[src/rtl/fetch_issue_queue_pkg.sv]
// Shared definitions for the fetch issue queue: prefix opcode, pairing FSM
// states and the instruction word type (bit 0 is the MSB, [0:5] = opcode).
package fetch_issue_queue_pkg;

    localparam int unsigned INSTR_W = 32;
    localparam int unsigned OPC_W   = 6;

    localparam logic [0:OPC_W-1] OPC_PREFIX = 6'b000001;

    typedef logic [0:INSTR_W-1] instr_t;

    // IDLE: next issue is standalone or a prefix; SUFFIX: next issue completes a pair
    typedef enum logic {
        IDLE   = 1'b0,
        SUFFIX = 1'b1
    } state_e;

    // True when the word's primary opcode marks it as a prefix
    function automatic logic is_prefix(input instr_t word);
        return word[0:OPC_W-1] == OPC_PREFIX;
    endfunction

endpackage

[src/rtl/issue_fifo.sv]
// Instruction word FIFO: storage plus head/tail pointers and occupancy count.
// Ports:
//   i_clk, i_rst_n  clock, async active-low reset (pointers/count only)
//   i_clear         synchronous clear of pointers and count
//   i_push, i_data  write i_data at the tail (ignored when full)
//   i_pop           drop the head word (ignored when empty)
//   o_head          word at the head (don't-care when empty)
//   o_count         number of occupied slots
module issue_fifo
    import fetch_issue_queue_pkg::*;
#(
    parameter int unsigned DEPTH = 4
) (
    input  logic                   i_clk,
    input  logic                   i_rst_n,
    input  logic                   i_clear,
    input  logic                   i_push,
    input  instr_t                 i_data,
    input  logic                   i_pop,
    output instr_t                 o_head,
    output logic [$clog2(DEPTH):0] o_count
);

    localparam int unsigned PTR_W = $clog2(DEPTH);
    localparam int unsigned CNT_W = PTR_W + 1;

    instr_t             mem_q [DEPTH];
    logic [PTR_W-1:0]   head_q, head_d;
    logic [PTR_W-1:0]   tail_q, tail_d;
    logic [CNT_W-1:0]   count_q, count_d;
    logic               push_ok;
    logic               pop_ok;

    assign push_ok = i_push & ~i_clear & (count_q < CNT_W'(DEPTH));
    assign pop_ok  = i_pop & ~i_clear & (count_q != '0);

    // Storage is not reset; contents are only observed below the count
    always_ff @(posedge i_clk) begin
        if (push_ok) begin
            mem_q[tail_q] <= i_data;
        end
    end

    // Pointer and count update; DEPTH is a power of two so pointers wrap naturally
    always_comb begin
        head_d  = head_q;
        tail_d  = tail_q;
        count_d = count_q;
        if (i_clear) begin
            head_d  = '0;
            tail_d  = '0;
            count_d = '0;
        end else begin
            if (push_ok) begin
                tail_d = tail_q + PTR_W'(1);
            end
            if (pop_ok) begin
                head_d = head_q + PTR_W'(1);
            end
            case ({push_ok, pop_ok})
                2'b10:   count_d = count_q + CNT_W'(1);
                2'b01:   count_d = count_q - CNT_W'(1);
                default: count_d = count_q;
            endcase
        end
    end

    always_ff @(posedge i_clk or negedge i_rst_n) begin
        if (!i_rst_n) begin
            head_q  <= '0;
            tail_q  <= '0;
            count_q <= '0;
        end else begin
            head_q  <= head_d;
            tail_q  <= tail_d;
            count_q <= count_d;
        end
    end

    assign o_head  = mem_q[head_q];
    assign o_count = count_q;

endmodule

[src/rtl/fetch_issue_queue.sv]
// Fetch-to-decode issue queue that keeps prefixed instruction pairs together:
// a prefix is only issued once its suffix is queued, and the suffix follows
// on the next issue cycle.
// Ports:
//   i_clk, i_rst_n               clock, async active-low reset
//   i_flush                      drop queue contents and any pending pair
//   i_fetch_valid/i_fetch_instr  word offered by fetch
//   o_fetch_ready                queue has a free slot
//   i_stall                      decoder stall; freezes issue
//   o_en/o_instr/o_suffix        issue strobe, issued word, suffix marker
//   o_count                      occupied slots
module fetch_issue_queue
    import fetch_issue_queue_pkg::*;
#(
    parameter int unsigned DEPTH = 4
) (
    input  logic                   i_clk,
    input  logic                   i_rst_n,
    input  logic                   i_flush,
    input  logic                   i_fetch_valid,
    input  logic [0:31]            i_fetch_instr,
    output logic                   o_fetch_ready,
    input  logic                   i_stall,
    output logic                   o_en,
    output logic [0:31]            o_instr,
    output logic                   o_suffix,
    output logic [$clog2(DEPTH):0] o_count
);

    localparam int unsigned CNT_W = $clog2(DEPTH) + 1;

    state_e           state_q, state_d;
    logic [CNT_W-1:0] count;
    instr_t           head;
    logic             push;
    logic             head_pfx;
    logic             en_c;
    logic             suffix_c;

    // Ready depends on registered occupancy only; a same-cycle pop never frees a slot
    assign o_fetch_ready = count < CNT_W'(DEPTH);
    assign push          = i_fetch_valid & o_fetch_ready & ~i_flush;
    assign head_pfx      = is_prefix(head);

    issue_fifo #(
        .DEPTH (DEPTH)
    ) u_fifo (
        .i_clk   (i_clk),
        .i_rst_n (i_rst_n),
        .i_clear (i_flush),
        .i_push  (push),
        .i_data  (i_fetch_instr),
        .i_pop   (en_c),
        .o_head  (head),
        .o_count (count)
    );

    // Pairing state register
    always_ff @(posedge i_clk or negedge i_rst_n) begin
        if (!i_rst_n) begin
            state_q <= IDLE;
        end else begin
            state_q <= state_d;
        end
    end

    // Next state: a prefix issue arms SUFFIX, the suffix issue returns to IDLE
    always_comb begin
        state_d = state_q;
        if (i_flush) begin
            state_d = IDLE;
        end else begin
            case (state_q)
                IDLE:    if (en_c && head_pfx) state_d = SUFFIX;
                SUFFIX:  if (en_c)             state_d = IDLE;
                default: state_d = IDLE;
            endcase
        end
    end

    // Issue decision; a lone prefix at the head waits for its suffix
    always_comb begin
        en_c     = 1'b0;
        suffix_c = 1'b0;
        if (!i_stall && !i_flush) begin
            case (state_q)
                IDLE: begin
                    if (head_pfx) begin
                        en_c = count >= CNT_W'(2);
                    end else begin
                        en_c = count >= CNT_W'(1);
                    end
                end
                SUFFIX: begin
                    en_c     = count >= CNT_W'(1);
                    suffix_c = en_c;
                end
                default: begin
                    en_c     = 1'b0;
                    suffix_c = 1'b0;
                end
            endcase
        end
    end

    assign o_en     = en_c;
    assign o_suffix = suffix_c;
    assign o_instr  = head;
    assign o_count  = count;

endmodule

[config.mk]
export PLATFORM = asap7
export DESIGN_NAME = fetch_issue_queue
export DESIGN_NICKNAME = d
export VERILOG_FILES = /design/src/rtl/fetch_issue_queue_pkg.sv /design/src/rtl/issue_fifo.sv /design/src/rtl/fetch_issue_queue.sv
export SDC_FILE = /design/constraint.sdc
export NUM_CORES = 1
export LEC_CHECK = 0
export CORE_ASPECT_RATIO = 1.75
export CORE_MARGIN = 2
export CORE_UTILIZATION = 55
export CORNER = TC
export DETAILED_ROUTE_END_ITERATION = 12
export DONT_BUFFER_PORTS = 1
export GPL_ROUTABILITY_DRIVEN = 1
export HOLD_SLACK_MARGIN = 10.0
export PLACE_DENSITY = 0.74
export REMOVE_ABC_BUFFERS = 1
export SYNTH_ARGS = -nofsm -noshare
export SYNTH_HDL_FRONTEND = slang
export SYNTH_HIERARCHICAL = 1
export SYNTH_MINIMUM_KEEP_SIZE = 0
export SYNTH_SLANG_ARGS = --single-unit
[constraint.sdc]
# times in ps, capacitances in fF
create_clock -name i_clk -period 596 [get_ports i_clk]
set_input_delay 178.8 -clock i_clk [delete_from_list [all_inputs] [get_ports i_clk]]
set_output_delay 178.8 -clock i_clk [all_outputs]
set_load 1 [all_outputs]
**Yosys cells after proc, flatten, opt, wreduce, memory -nomap -nowiden**

Memories as Yosys holds them, arrays and structs flattened.
Index checks and enable logic that the tools add are counted.

- Bits in registers: 8
- Bits in latches: 0
- Memory bits (writable): 128
- ROM bits: 0
- Bits of input ports: 37
- Output and inout bits: 38
- Logic and storage cells: 48
- Memories kept: 1

Memory list:

| name | depth | width | rd ports | clocked after memory_dff | write ports | line | RTL |
|---|---|---|---|---|---|---|---|
| u_fifo.mem_q | 4 | 32 | 1 | 0 | 1 | issue_fifo.sv:27 | `instr_t mem_q [DEPTH];` |

- $add $sub $neg: 4
- $mul: 0
- Div/mod/pow operators: 0
- Magnitude comparators: 3
- Equal/unequal tests: 3
- Shifts and indexed selects: 0
- Muxes and demuxes: 17
- Bitwise gates (word level): 8
- Reduce and logical (&&, ||, !) cells: 8

Operator list:

| kind | number |
|---|---|
| 1-bit two-way mux | 9 |
| 2-bit two-way mux | 4 |
| 1-bit AND | 6 |
| 6-bit by 1-bit == test with 1-bit output (second input constant) | 1 |
| 3-bit one-hot mux with 2 select lines | 1 |
| 3-bit nonzero test | 2 |
| 2-bit by 1-bit adder with 2-bit output (second input constant) | 2 |
| 1-bit one-hot mux with 2 select lines | 2 |
| 2-bit nonzero test | 2 |
| 3-bit by 1-bit adder with 3-bit output (second input constant) | 1 |
| 3-bit by 1-bit >= comparator with 1-bit output (second input constant) | 1 |
| 3-bit by 2-bit >= comparator with 1-bit output (second input constant) | 1 |
| 3-bit < comparator (second input constant) | 1 |
| 3-bit two-way mux | 1 |
| 3-bit by 1-bit subtractor with 3-bit output (second input constant) | 1 |
| 2-bit by 1-bit == test with 1-bit output (second input constant) | 1 |
| 2-bit == test (second input constant) | 1 |
| 1-bit logical AND | 2 |
| 1-bit zero test | 2 |
| 1-bit inverter | 2 |

**Longest topological paths before layout**

Gate-level depths: netlist (run 1).
An unclocked memory read counts as a cell.

- Depth after elaboration: 10
- Depth in mapped cells: 16
- Mapped depth without buffers: 13

**Cells and area by module**

Netlist (run 1), hierarchy kept.

By module, submodules not included:

| module | times used | cells an instance | area each (um^2) | sequential area each (um^2) |
|---|---|---|---|---|
| issue_fifo | 1 | 686 | 92.656 | 39.978 |
| fetch_issue_queue | 1 | 20 | 1.866 | 0.379 |

**Worst setup path before layout (run 1)**

No wires, ideal clock.

- Kind: reg2reg
- Start point: register u_fifo.head_q[0]
- End point: register u_fifo.count_q[1], in the netlist u_fifo/o_count[1]
- Setup time: 19.4 ps
- Data arrival time: 517.2 ps
- Data required time: 576.6 ps
- Setup slack: 59.5 ps
- Stages on the path, launching flop included: 16
- Path buffers: 4
- Period minus slack after synthesis: 536.5 ps
- Path through: DFFASRHQNx1 > BUFx3 > BUFx2 > BUFx2 > OA211x2 > AO21x1 > OR4x1 > OR4x1 > AO32x1 > BUFx2 > AND4x1 > FAx1 > AO21x1 > OA22x2 > OA21x2 > NOR2x1

- Word-level cells in the longest chain between the ends: 10
- Elaborated cells on any way between the ends: 12
- Those cells by class: 3 x eq/ne; 5 x mux; 2 x bitwise; 1 x reduce/logical; 1 x memory

RTL lines:

| item | line | RTL |
|---|---|---|
| start: declaration | issue_fifo.sv:28 | `logic [PTR_W-1:0] head_q, head_d;` |
| start signal: assignment | issue_fifo.sv:70 | `head_q <= '0;` |
| start signal: assignment | issue_fifo.sv:74 | `head_q <= head_d;` |
| memory read 4 x 32 bit * | - |  |
| via o_instr, one bit | fetch_issue_queue.sv:25 | `output logic [0:31] o_instr,` |
| 6-bit by 1-bit == test with 1-bit output * | fetch_issue_queue_pkg.sv:20 | `return word[0:OPC_W-1] == OPC_PREFIX;` |
| 1-bit two-way mux * | fetch_issue_queue.sv:88 | `if (head_pfx) begin` |
| 1-bit one-hot mux with 2 select lines * | fetch_issue_queue.sv:86 | `case (state_q)` |
| 1-bit two-way mux * | fetch_issue_queue.sv:85 | `if (!i_stall && !i_flush) begin` |
| via o_en | fetch_issue_queue.sv:24 | `output logic o_en,` |
| 1-bit AND * (2 in series) | issue_fifo.sv:35 | `assign pop_ok = i_pop & ~i_clear & (count_q != '0);` |
| 2-bit by 1-bit == test with 1-bit output or 2-bit == test (tied branches) | issue_fifo.sv:60 | `case ({push_ok, pop_ok})` |
| 3-bit one-hot mux with 2 select lines | issue_fifo.sv:60 |  |
| 3-bit two-way mux | issue_fifo.sv:49 | `if (i_clear) begin` |
| end signal: assignment | issue_fifo.sv:76 | `count_q <= count_d;` |
| end: declaration | issue_fifo.sv:30 | `logic [CNT_W-1:0] count_q, count_d;` |

The timed path passes the listed nets; every way through them passes the cells marked *.
A chain may end at the register's enable or synchronous reset.

**Worst setup path after layout (run 1)**

- Start point: register u_fifo.head_q[1]
- End point: output port o_en

- Word-level cells in the longest chain between the ends: 5

RTL lines:

| item | line |
|---|---|
| memory read 4 x 32 bit | - |
| 6-bit by 1-bit == test with 1-bit output | fetch_issue_queue_pkg.sv:20 |
| 1-bit two-way mux | fetch_issue_queue.sv:88 |
| 1-bit one-hot mux with 2 select lines | fetch_issue_queue.sv:86 |
| 1-bit two-way mux | fetch_issue_queue.sv:85 |
| end: declaration | fetch_issue_queue.sv:24 |

Every way passes these cells.

==> reports/qor.txt, run 1 <==
Sequential area share after synthesis: 42.7%
GRT Total Usage: 6.97%
Core area: 167 sq um
N_diodes: 0
Pwr/cell area: 9380 nW/um^2
Fill count: 858
Max_cap viols: 0
Post-synthesis register bit count: 136
Slew HR: 52.9%
Clk sinks: 136
Die Width: 13.9 um
H-tree depth: 4
Final core occ: 58.9%
Clk buf depth: 2
Min-delay worst type: primary input to asynchronous set/reset pin
Final period util: 96.6%
Post-Syn Area: 94.5 sq um
PortBufs: 0
FF+latch area: 40.4 sq um
Area of the multi-input gates: 44.8 sq um
Routed wire length: 1700 um
Synth warnings: 33
Cell variety after synth: 33
Clock Tree Root: BUFx4
Via-per-instance ratio: 6.80
Vias: 5663
Final hold violations: 0
Initial Utilization: 56.5%
CTS Buf Count: 17
Slew Viols, Final: 0
Final hold slack: 69.4 ps
Worst-path maximum fanout: 23
Core Rows: 63
Fin Setup TNS: 0 ps
Area growth syn-to-layout: 4.20%
Crit start category: register
GPL Wtd Cong: 0.536
Data required, critical path: 417 ps
Worst slew pin tran: 151 ps
Vert. Die Dim: 21.3 um
Iter 0 DRT Violations: 58
DP Area: 93.0 sq um
Worst-path clk slew: 16 ps
Clock Skew: 5.26 ps
Share of layout cells above drive strength 1: 26.4%
Dpl hpwl: 1140 um
RSZ-0062 raised after global routing: no
Peak Freq: 1740 MHz
Data arrival, critical path: 397 ps
# IOs: 75
Critical Path End Type: output port
Worst-Skew Late Latency: 84 ps
CTS tree: done
Global-route wire length before repair: 2690 um
Hold-fix buffers at CTS: 0
Gr ovfl total: 0
Status: finished clean
Vias in the first global route: 5392
DRT Pass-1 Iters: 4
Leakage power: 84.9 nW
Max VDD drop: 3.55 mV
Inst Count DP: 800
Final worst path period need: 576 ps
Antenna Nets Post-Route: 0
Final nets: 732
Layout Cells excl Fill: 833
Average wire per standard cell: 2.04 um
Syn Inst Count: 706
Mean post-synth cell area: 0.134 sq um
Die area: 297 sq um
Setup violators final: 0
Setup CP Type: register to output port
Drt drc: 0
Largest net degree at the start of global routing: 65
Final instance area: 98.5 sq um
synthesized netlist by cell type:
cell | n | area [sq um]
NOR2x1 | 132 | 11.5
DFFHQNx1 | 128 | 37.3
AO21x1 | 110 | 9.62
AO21x2 | 56 | 5.72
INVx1 | 46 | 2.01
NAND2x1 | 35 | 3.06
OAI21x1 | 34 | 3.97
OR2x2 | 34 | 2.97
OA211x2 | 32 | 3.73
BUFx2 | 22 | 1.60
BUFx12f | 15 | 3.94
BUFx3 | 13 | 1.14
DFFASRHQNx1 | 8 | 3.03
AND3x1 | 6 | 0.525
AND2x2 | 4 | 0.350
AND4x1 | 4 | 0.408
OA21x2 | 3 | 0.306
AND5x1 | 2 | 0.233
AND5x2 | 2 | 0.583
BUFx4f | 2 | 0.233
BUFx6f | 2 | 0.292
OR3x1 | 2 | 0.175
OR4x1 | 2 | 0.204
TIEHIx1 | 2 | 0.0875
XNOR2x2 | 2 | 0.321
AO221x1 | 1 | 0.146
AO32x1 | 1 | 0.117
AOI21x1 | 1 | 0.117
FAx1 | 1 | 0.204
INVx4 | 1 | 0.0875
NAND3x1 | 1 | 0.160
OA22x2 | 1 | 0.146
XOR2x2 | 1 | 0.160
through the flow:
step                      power [mW]  setup WS [ps]
after detailed placement       0.667           40.1
final                          0.924           20.0
after global routing           0.952           5.74
after CTS                      0.929           12.4
after floorplan                0.637           -414
after global placement         0.662           53.4
cells in the final DEF, fill, tap and decap left out, drive strengths merged, types with 32 or more instances in the layout:
master,n
NOR2,132
AO21,166
NAND2,35
DFFHQN,128
OAI21,34
OA211,32
BUF,38
INV,57
OR2,34
kinds of logic after synthesis:
kind of cell	synth area share [%]
other	0.0925
AO/OA/AOI/OAI	25.3
buffers and inverters	9.84
AND/OR/NAND/NOR	21.4
XOR/XNOR	0.509
adder cells (fa/ha/maj)	0.216
flip-flops	42.7
what timing repair did:
action,4_1_cts,5_1_grt
setup buffers,1,0
endpoints found under the setup margin,1,1
gates resized for setup,0,1
registers in the layout, summed over array words and instances, names as in the netlist:
name	count
u_fifo/mem_q	128
u_fifo/head_q	2
u_fifo/o_count	3
u_fifo/tail_q	2
state_q	1
cell type report:
type                            instances  share of cell area, %
Clock buffer                           21                   4.12
Clock inverter                         11                   1.27
Inverter                               47                   2.15
Multi-Input combinational cell        467                   45.5
Sequential cell                       136                   41.0
Tap cell                              126                   3.73
Tie cell                                8                  0.355
Timing Repair Buffer                   17                   1.92
final timing paths:
kind | startpoint | to | slack [ps] | cells after the start
setup / recovery | u_fifo/head_q[1] | o_en | 20 | 6
hold / removal | i_rst_n | u_fifo/o_count[2] | 69 | 0
setup reg to reg | u_fifo/head_q[1] | u_fifo/o_count[1] | 84 | 12
hold reg to reg | u_fifo/mem_q[1][1] | u_fifo/mem_q[1][1] | 71 | 2
max in group asynchronous | i_rst_n | u_fifo/head_q[0] | 506 | 0
min in group i_clk | u_fifo/mem_q[1][1] | u_fifo/mem_q[1][1] | 71 | 2
layer usage:
metal	part of all wire [%]	up-vias	wire, um	global-route usage, %
M1	-	2301	-	-
M2	36	3052	619	13.7
M3	50	245	843	14.2
M4	8.6	63	146	3.17
M5	5.2	2	88	2.92
M6	0	0	0	0
M7	0	-	0	0
power by group:
group          internal, mW  switching (mW)  total [mW]  leakage (nW)
Sequential            0.392          0.0575       0.449          29.9
Combinational         0.127          0.0812       0.208          47.8
Clock                 0.150           0.117       0.266          7.29
Total                 0.668           0.255       0.924          84.9
critical path: stages, from the launching register on:
cell and delay, ps:
DFFASRHQNx1 60, INVx1 32, BUFx3 46, OA211x2 49
AO21x1 25, OR4x1 43, AO32x2 55
No activity file was read; power rests on OpenSTA's default activity.
==> run 2: changes to the inputs <==
PLACE_DENSITY = 0.77   (was 0.74)
clock period = 720 ps   (was 596 ps; I/O delays follow)
==> run 2 against run 1 <==
Compared with the run above: wire length grew 2.1%; via count shrank 0.26%; clock power shrank 8.6%; utilization shrank 0.096 points; largest power group unchanged.
==> reports/qor.txt, run 2 (synthesis gave the netlist of run 1 again) <==
Status: finished clean
DRT Pass-1 Iters: 4 (unchanged)
Clk sinks: 136 (unchanged)
# IOs: 75 (unchanged)
Critical-path top delay cell: DFFASRHQNx1
Final hold violations: 0 (unchanged)
Fill count: 817 (-4.8%)
RSZ-0062 raised after global routing: no
Slew HR: 32.9% (-20 points)
Average wire per standard cell: 2.09 um (+2.7%)
Final hold slack: 71.2 ps (+1.80 ps)
Final instance area: 98.3 sq um (-0.16%)
H-tree depth: 4 (unchanged)
Setup CP Type: register to output port
DP Area: 92.7 sq um (-0.38%)
GPL Wtd Cong: 0.516 (-3.7%)
Hold-fix buffers at CTS: 0 (unchanged)
Pwr/cell area: 8010 nW/um^2 (-15%)
Share of layout cells above drive strength 1: 25.8% (-0.67 points)
Iter 0 DRT Violations: 105 (+81%)
Worst-path maximum fanout: 97 (+320%)
Die Width: 13.9 um (unchanged)
N_diodes: 0 (unchanged)
Slowest Stage Delay on Critical Path: 68 ps (+8 ps)
GRT Total Usage: 7.13% (+0.15 points)
Area growth syn-to-layout: 4.03%
Routed wl M3: 900 um (+6.8%)
Commonest cells after routing, fill and taps aside: 132 x NOR2x1, 128 x DFFHQNx1, 110 x AO21x1, 56 x AO21x2, 45 x INVx1
CP top delay family: simple AND/OR/NAND/NOR gates
Cell internal pwr: 586 uW (-12%)
Worst slew pin tran: 215 ps (+63.9 ps)
Critical Path End Type: output port
Minimum setup slack among reg-to-reg paths: 148 ps (+63 ps)
Combinational power share: 21.9% (-0.6 points)
Max_cap viols: 0 (unchanged)
M2 wire length: 603 um (-2.6%)
Clk buf depth: 2 (unchanged)
Crit-path most repeated cell: OR4x1
Critical-path cell list: BUFx6f > NAND2x1 > OA211x2 > AO21x1 > INVx1 > OR4x1 > OR4x1 > AO32x1
Resize count post-CTS: 0 (unchanged)
Setup violators final: 0 (unchanged)
Switch share: 25.6% (-2.1 points)
Vias: 5648 (-0.26%)
Routed wire length: 1730 um (+2.1%)
Final worst path period need: 669 ps
Sequential share of power: 47.3% (-1.3 points)
Max VDD drop: 3.20 mV (-9.9%)
Via-per-instance ratio: 6.82 (+0.34%)
Antenna Nets Post-Route: 0 (unchanged)
Final core occ: 58.8% (-0.096 points)
Vias in the first global route: 5539 (+2.7%)
Data required, critical path: 504 ps (+87 ps)
Core Rows: 63 (unchanged)
Fin Setup TNS: 0 ps (unchanged)
M4 wire len: 154 um (+5.5%)
Slew Viols, Final: 0 (unchanged)
Final nets: 729 (-0.41%)
Largest net degree at the start of global routing: 98 (+51%)
Pre-CTS WS: 132 ps (+92.1 ps)
PortBufs: 0 (unchanged)
Final WS setup: 50.9 ps (+30.9 ps)
Vert. Die Dim: 21.3 um (unchanged)
Drt drc: 0 (unchanged)
Die area: 297 sq um (unchanged)
Final period util: 92.9%
CTS Buf Count: 17 (unchanged)
Peak Freq: 1490 MHz
Clock Tree Root: BUFx4
Setup Buffers After CTS: 0 (-1)
Initial Utilization: 56.5% (unchanged)
Worst-path clk slew: 14 ps (about the same)
Clock Power Share: 30.8% (+2.0 points)
CTS tree: done
Leakage power: 84.6 nW (-0.45%)
Largest register FFs: 128 (unchanged)
Sw Pwr: 201 uW (-21%)
Global-route wire length before repair: 2730 um (+1.2%)
Most flop-heavy register: u_fifo/mem_q
Dpl hpwl: 1120 um (-1.6%)
FF+latch area: 40.4 sq um (unchanged)
Worst-Skew Late Latency: 83 ps (about the same)
Min-delay worst type: register to register
Crit start category: register
Core area: 167 sq um (unchanged)
CP Buf/Inv Count: 2 (unchanged)
Area of the multi-input gates: 44.8 sq um (about the same)
Data arrival, critical path: 453 ps (+56 ps)
Gr ovfl total: 0 (unchanged)
Clock Skew: 5.56 ps (+0.307 ps)
Commonest non-fill, non-tap cell in the layout: NOR2x1
run 2: cell type report:
class	count	share of cell area, %
repair buffers	14	1.42
inverters	47	2.15
clock inverters	3	0.222
well taps	126	3.74
multi-input cells	467	45.5
flip-flops and latches	136	41.0
clock buffers	27	5.53
tie cells	8	0.356
run 2: power by group through the flow:
stage	Combinational, mW	Sequential, mW	Clock [mW]
2_1_floorplan	0.152	0.376	0
3_3_place_gp	0.169	0.377	0
3_5_place_dp	0.173	0.379	0
4_1_cts	0.174	0.373	0.245
5_1_grt	0.182	0.376	0.252
6_report	0.172	0.372	0.243
run 2: worst reg2reg max path, stage delays in order (launching register included):
cell and delay (ps):
DFFASRHQNx1 68, BUFx6f 54, NAND2x1 45, OA211x2 31, AO21x1 20, INVx1 9
OR4x1 38, OR4x1 44, AO32x1 60, AND4x1 34, FAx1 63, AO21x1 30
OA22x2 26, OA21x2 25, NOR2x1 10
run 2: through the flow:
stage          power [mW]  std cells
2_1_floorplan       0.528        658
3_3_place_gp        0.547        798
3_5_place_dp        0.552        798
4_1_cts             0.792        828
5_1_grt             0.809        828
6_report            0.787        828
run 2: path summary, 6_finish.rpt:
| kind | from | endpoint | cells after the start |
|---|---|---|---|
| worst max register to register | u_fifo/head_q[0] | u_fifo/o_count[1] | 14 |
| max in group asynchronous | i_rst_n | u_fifo/head_q[1] | 0 |
| worst min register to register | u_fifo/mem_q[1][2] | u_fifo/mem_q[1][2] | 2 |
| worst max-delay path | u_fifo/head_q[0] | o_en | 8 |
| worst min-delay path | u_fifo/mem_q[1][2] | u_fifo/mem_q[1][2] | 2 |
| min in group asynchronous | i_rst_n | state_q | 0 |
run 2: layer usage:
layer / global-route usage (%) / share of wire [%]
M7: 0 / 0
M6: 0 / 0
M5: 2.56 / 4.3
M4: 3.33 / 8.9
M3: 15.5 / 52
M2: 13.2 / 35
==> run 3: changes to the inputs <==
PLACE_DENSITY = 0.8   (was 0.77)
==> run 3 against run 2 <==
Compared with the run above: register-to-register slack lost 19 ps; critical path type unchanged; final area grew 0.79%; combinational power is essentially flat.
==> reports/qor.txt, run 3 (synthesis gave the netlist of run 1 again) <==
Commonest cells after routing, fill and taps aside: 132 x NOR2x1, 128 x DFFHQNx1, 110 x AO21x1, 56 x AO21x2, 45 x INVx1
Final period util: 95.4% (+2.5 points)
Max VDD drop: 3.49 mV (+9.2%)
Data arrival, critical path: 471 ps (+18 ps)
Slew HR: 34.4% (+1.4 points)
Critical-path top delay cell: DFFASRHQNx1
Largest register FFs: 128 (unchanged)
Via-per-instance ratio: 6.87 (+0.66%)
Area growth syn-to-layout: 4.84%
DRT Pass-1 Iters: 4 (unchanged)
Routed wire length: 1690 um (-2.4%)
Peak Freq: 1460 MHz (-2.6%)
Fin Setup TNS: 0 ps (unchanged)
Power, Total: 813 uW (+3.3%)
RR Endpoint: u_fifo/o_count[1]
Hold-fix buffers at CTS: 0 (unchanged)
Vias in the first global route: 5589 (+0.90%)
Die area: 297 sq um (unchanged)
Iter 0 DRT Violations: 141 (+34%)
Pwr/cell area: 8210 nW/um^2 (+2.5%)
Worst-path maximum fanout: 97 (unchanged)
Final WS setup: 33.0 ps (-17.9 ps)
Initial Utilization: 56.5% (unchanged)
CTS Buf Count: 17 (unchanged)
Cell internal pwr: 608 uW (+3.7%)
Clock Tree Root: BUFx4
Switch share: 25.3% (-0.29 points)
CTS tree: done
Fill count: 816 (-0.12%)
Worst-Skew Late Latency: 84 ps (about the same)
FF+latch area: 40.4 sq um (unchanged)
Crit-path most repeated cell: OR4x1
Leakage power: 85.8 nW (+1.5%)
Final worst path period need: 687 ps (+17.9 ps)
Worst-path clk slew: 16 ps (about the same)
Die Width: 13.9 um (unchanged)
Setup Buffers After CTS: 0 (unchanged)
Final nets: 729 (unchanged)
Final core occ: 59.3% (+0.46 points)
Vias: 5699 (+0.90%)
Global-route wire length before repair: 2740 um (+0.70%)
Crit start category: register
Commonest non-fill, non-tap cell in the layout: NOR2x1
Worst Setup EP: o_en
Dpl hpwl: 1100 um (-1.8%)
Core area: 167 sq um (unchanged)
Final instance area: 99.1 sq um (+0.79%)
Most flop-heavy register: u_fifo/mem_q
H-tree depth: 4 (unchanged)
Setup CP Type: register to output port
Antenna Nets Post-Route: 0 (unchanged)
Resize count post-CTS: 0 (unchanged)
Drt drc: 0 (unchanged)
N_diodes: 0 (unchanged)
Slew Viols, Final: 0 (unchanged)
Largest net degree at the start of global routing: 98 (unchanged)
RSZ-0062 raised after global routing: no
Status: finished clean
GPL Wtd Cong: 0.535 (+3.5%)
Gr ovfl total: 0 (unchanged)
Worst R2R Path Depth: 14 (unchanged)
Critical Path End Type: output port
Max_cap viols: 0 (unchanged)
Clk buf depth: 2 (unchanged)
# IOs: 75 (unchanged)
Setup violators final: 0 (unchanged)
Clock Power Share: 33.2% (+2.4 points)
Vert. Die Dim: 21.3 um (unchanged)
Core Rows: 63 (unchanged)
Final hold violations: 0 (unchanged)
Clk sinks: 136 (unchanged)
DP Area: 92.7 sq um (unchanged)
GRT Total Usage: 7.04% (-0.085 points)
Min-delay worst type: register to register
Pre-CTS WS: 134 ps (+2.25 ps)
Worst Setup SP: u_fifo/head_q[0]
Area of the multi-input gates: 44.8 sq um (unchanged)
PortBufs: 0 (unchanged)
Worst slew pin tran: 210 ps (-4.51 ps)
Final hold slack: 72.0 ps (+0.822 ps)
Layout Cells excl Fill: 830 (+0.24%)
Slowest Stage Delay on Critical Path: 69 ps (about the same)
Inst Count DP: 798 (unchanged)
Data required, critical path: 504 ps (about the same)
Critical-path cell list: BUFx6f > NAND2x1 > OA211x2 > AO21x1 > INVx1 > OR4x1 > OR4x1 > AO32x1
Average wire per standard cell: 2.04 um (-2.7%)
Sequential share of power: 45.8% (-1.5 points)
Share of layout cells above drive strength 1: 26.0% (+0.21 points)
Combinational power share: 21.1% (-0.8 points)
Clock Skew: 4.85 ps (-0.716 ps)
Sw Pwr: 206 uW (+2.1%)
Critical R2R Launch: u_fifo/head_q[0]
Minimum setup slack among reg-to-reg paths: 129 ps (-19 ps)
-- run 3: layout make-up --
| cell class | instances | area share [%] |
|---|---|---|
| multi-input cells | 467 | 45.2 |
| clock inverters | 5 | 0.397 |
| well taps | 126 | 3.71 |
| flip-flops and latches | 136 | 40.7 |
| clock buffers | 27 | 6.09 |
| inverters | 47 | 2.13 |
| tie cells | 8 | 0.353 |
| repair buffers | 14 | 1.41 |
-- run 3: power by group through the flow --
stage / Clock [mW] / Combinational [mW] / Sequential, mW
floorplan: 0 / 0.152 / 0.376
global placement: 0 / 0.169 / 0.377
detailed placement: 0 / 0.172 / 0.379
CTS: 0.272 / 0.173 / 0.372
global route: 0.280 / 0.182 / 0.376
finish: 0.270 / 0.171 / 0.372
-- run 3: how the worst min path moves through the flow --
stage	start	end	slack [ps]	depth (start not counted)
after floorplan	u_fifo/mem_q[1][0]	u_fifo/mem_q[1][0]	69	2
after global placement	u_fifo/mem_q[1][1]	u_fifo/mem_q[1][1]	71	2
after detailed placement	u_fifo/mem_q[1][2]	u_fifo/mem_q[1][2]	71	2
after CTS	u_fifo/mem_q[1][2]	u_fifo/mem_q[1][2]	72	2
after global routing	u_fifo/mem_q[1][5]	u_fifo/mem_q[1][5]	74	2
final	u_fifo/mem_q[1][2]	u_fifo/mem_q[1][2]	72	2
-- run 3: per-layer routing --
layer  global-route usage (%)  vias to the layer above  wire length (um)
M4                       3.36                       68               163
M3                       14.6                      254               848
M1                          -                     2295                 -
M2                       13.3                     3082               589
M7                          0                        -                 0
M5                       3.05                        0                89
M6                          0                        0                 0
-- run 3: worst max-delay path, delay by kind of cell (launching register included) --
family / cells / cell delay [ps]
and+or+nand+nor: 3 / 118
AOI/OAI and AO/OA: 3 / 111
DFF: 1 / 69
buffers and inverters: 2 / 65
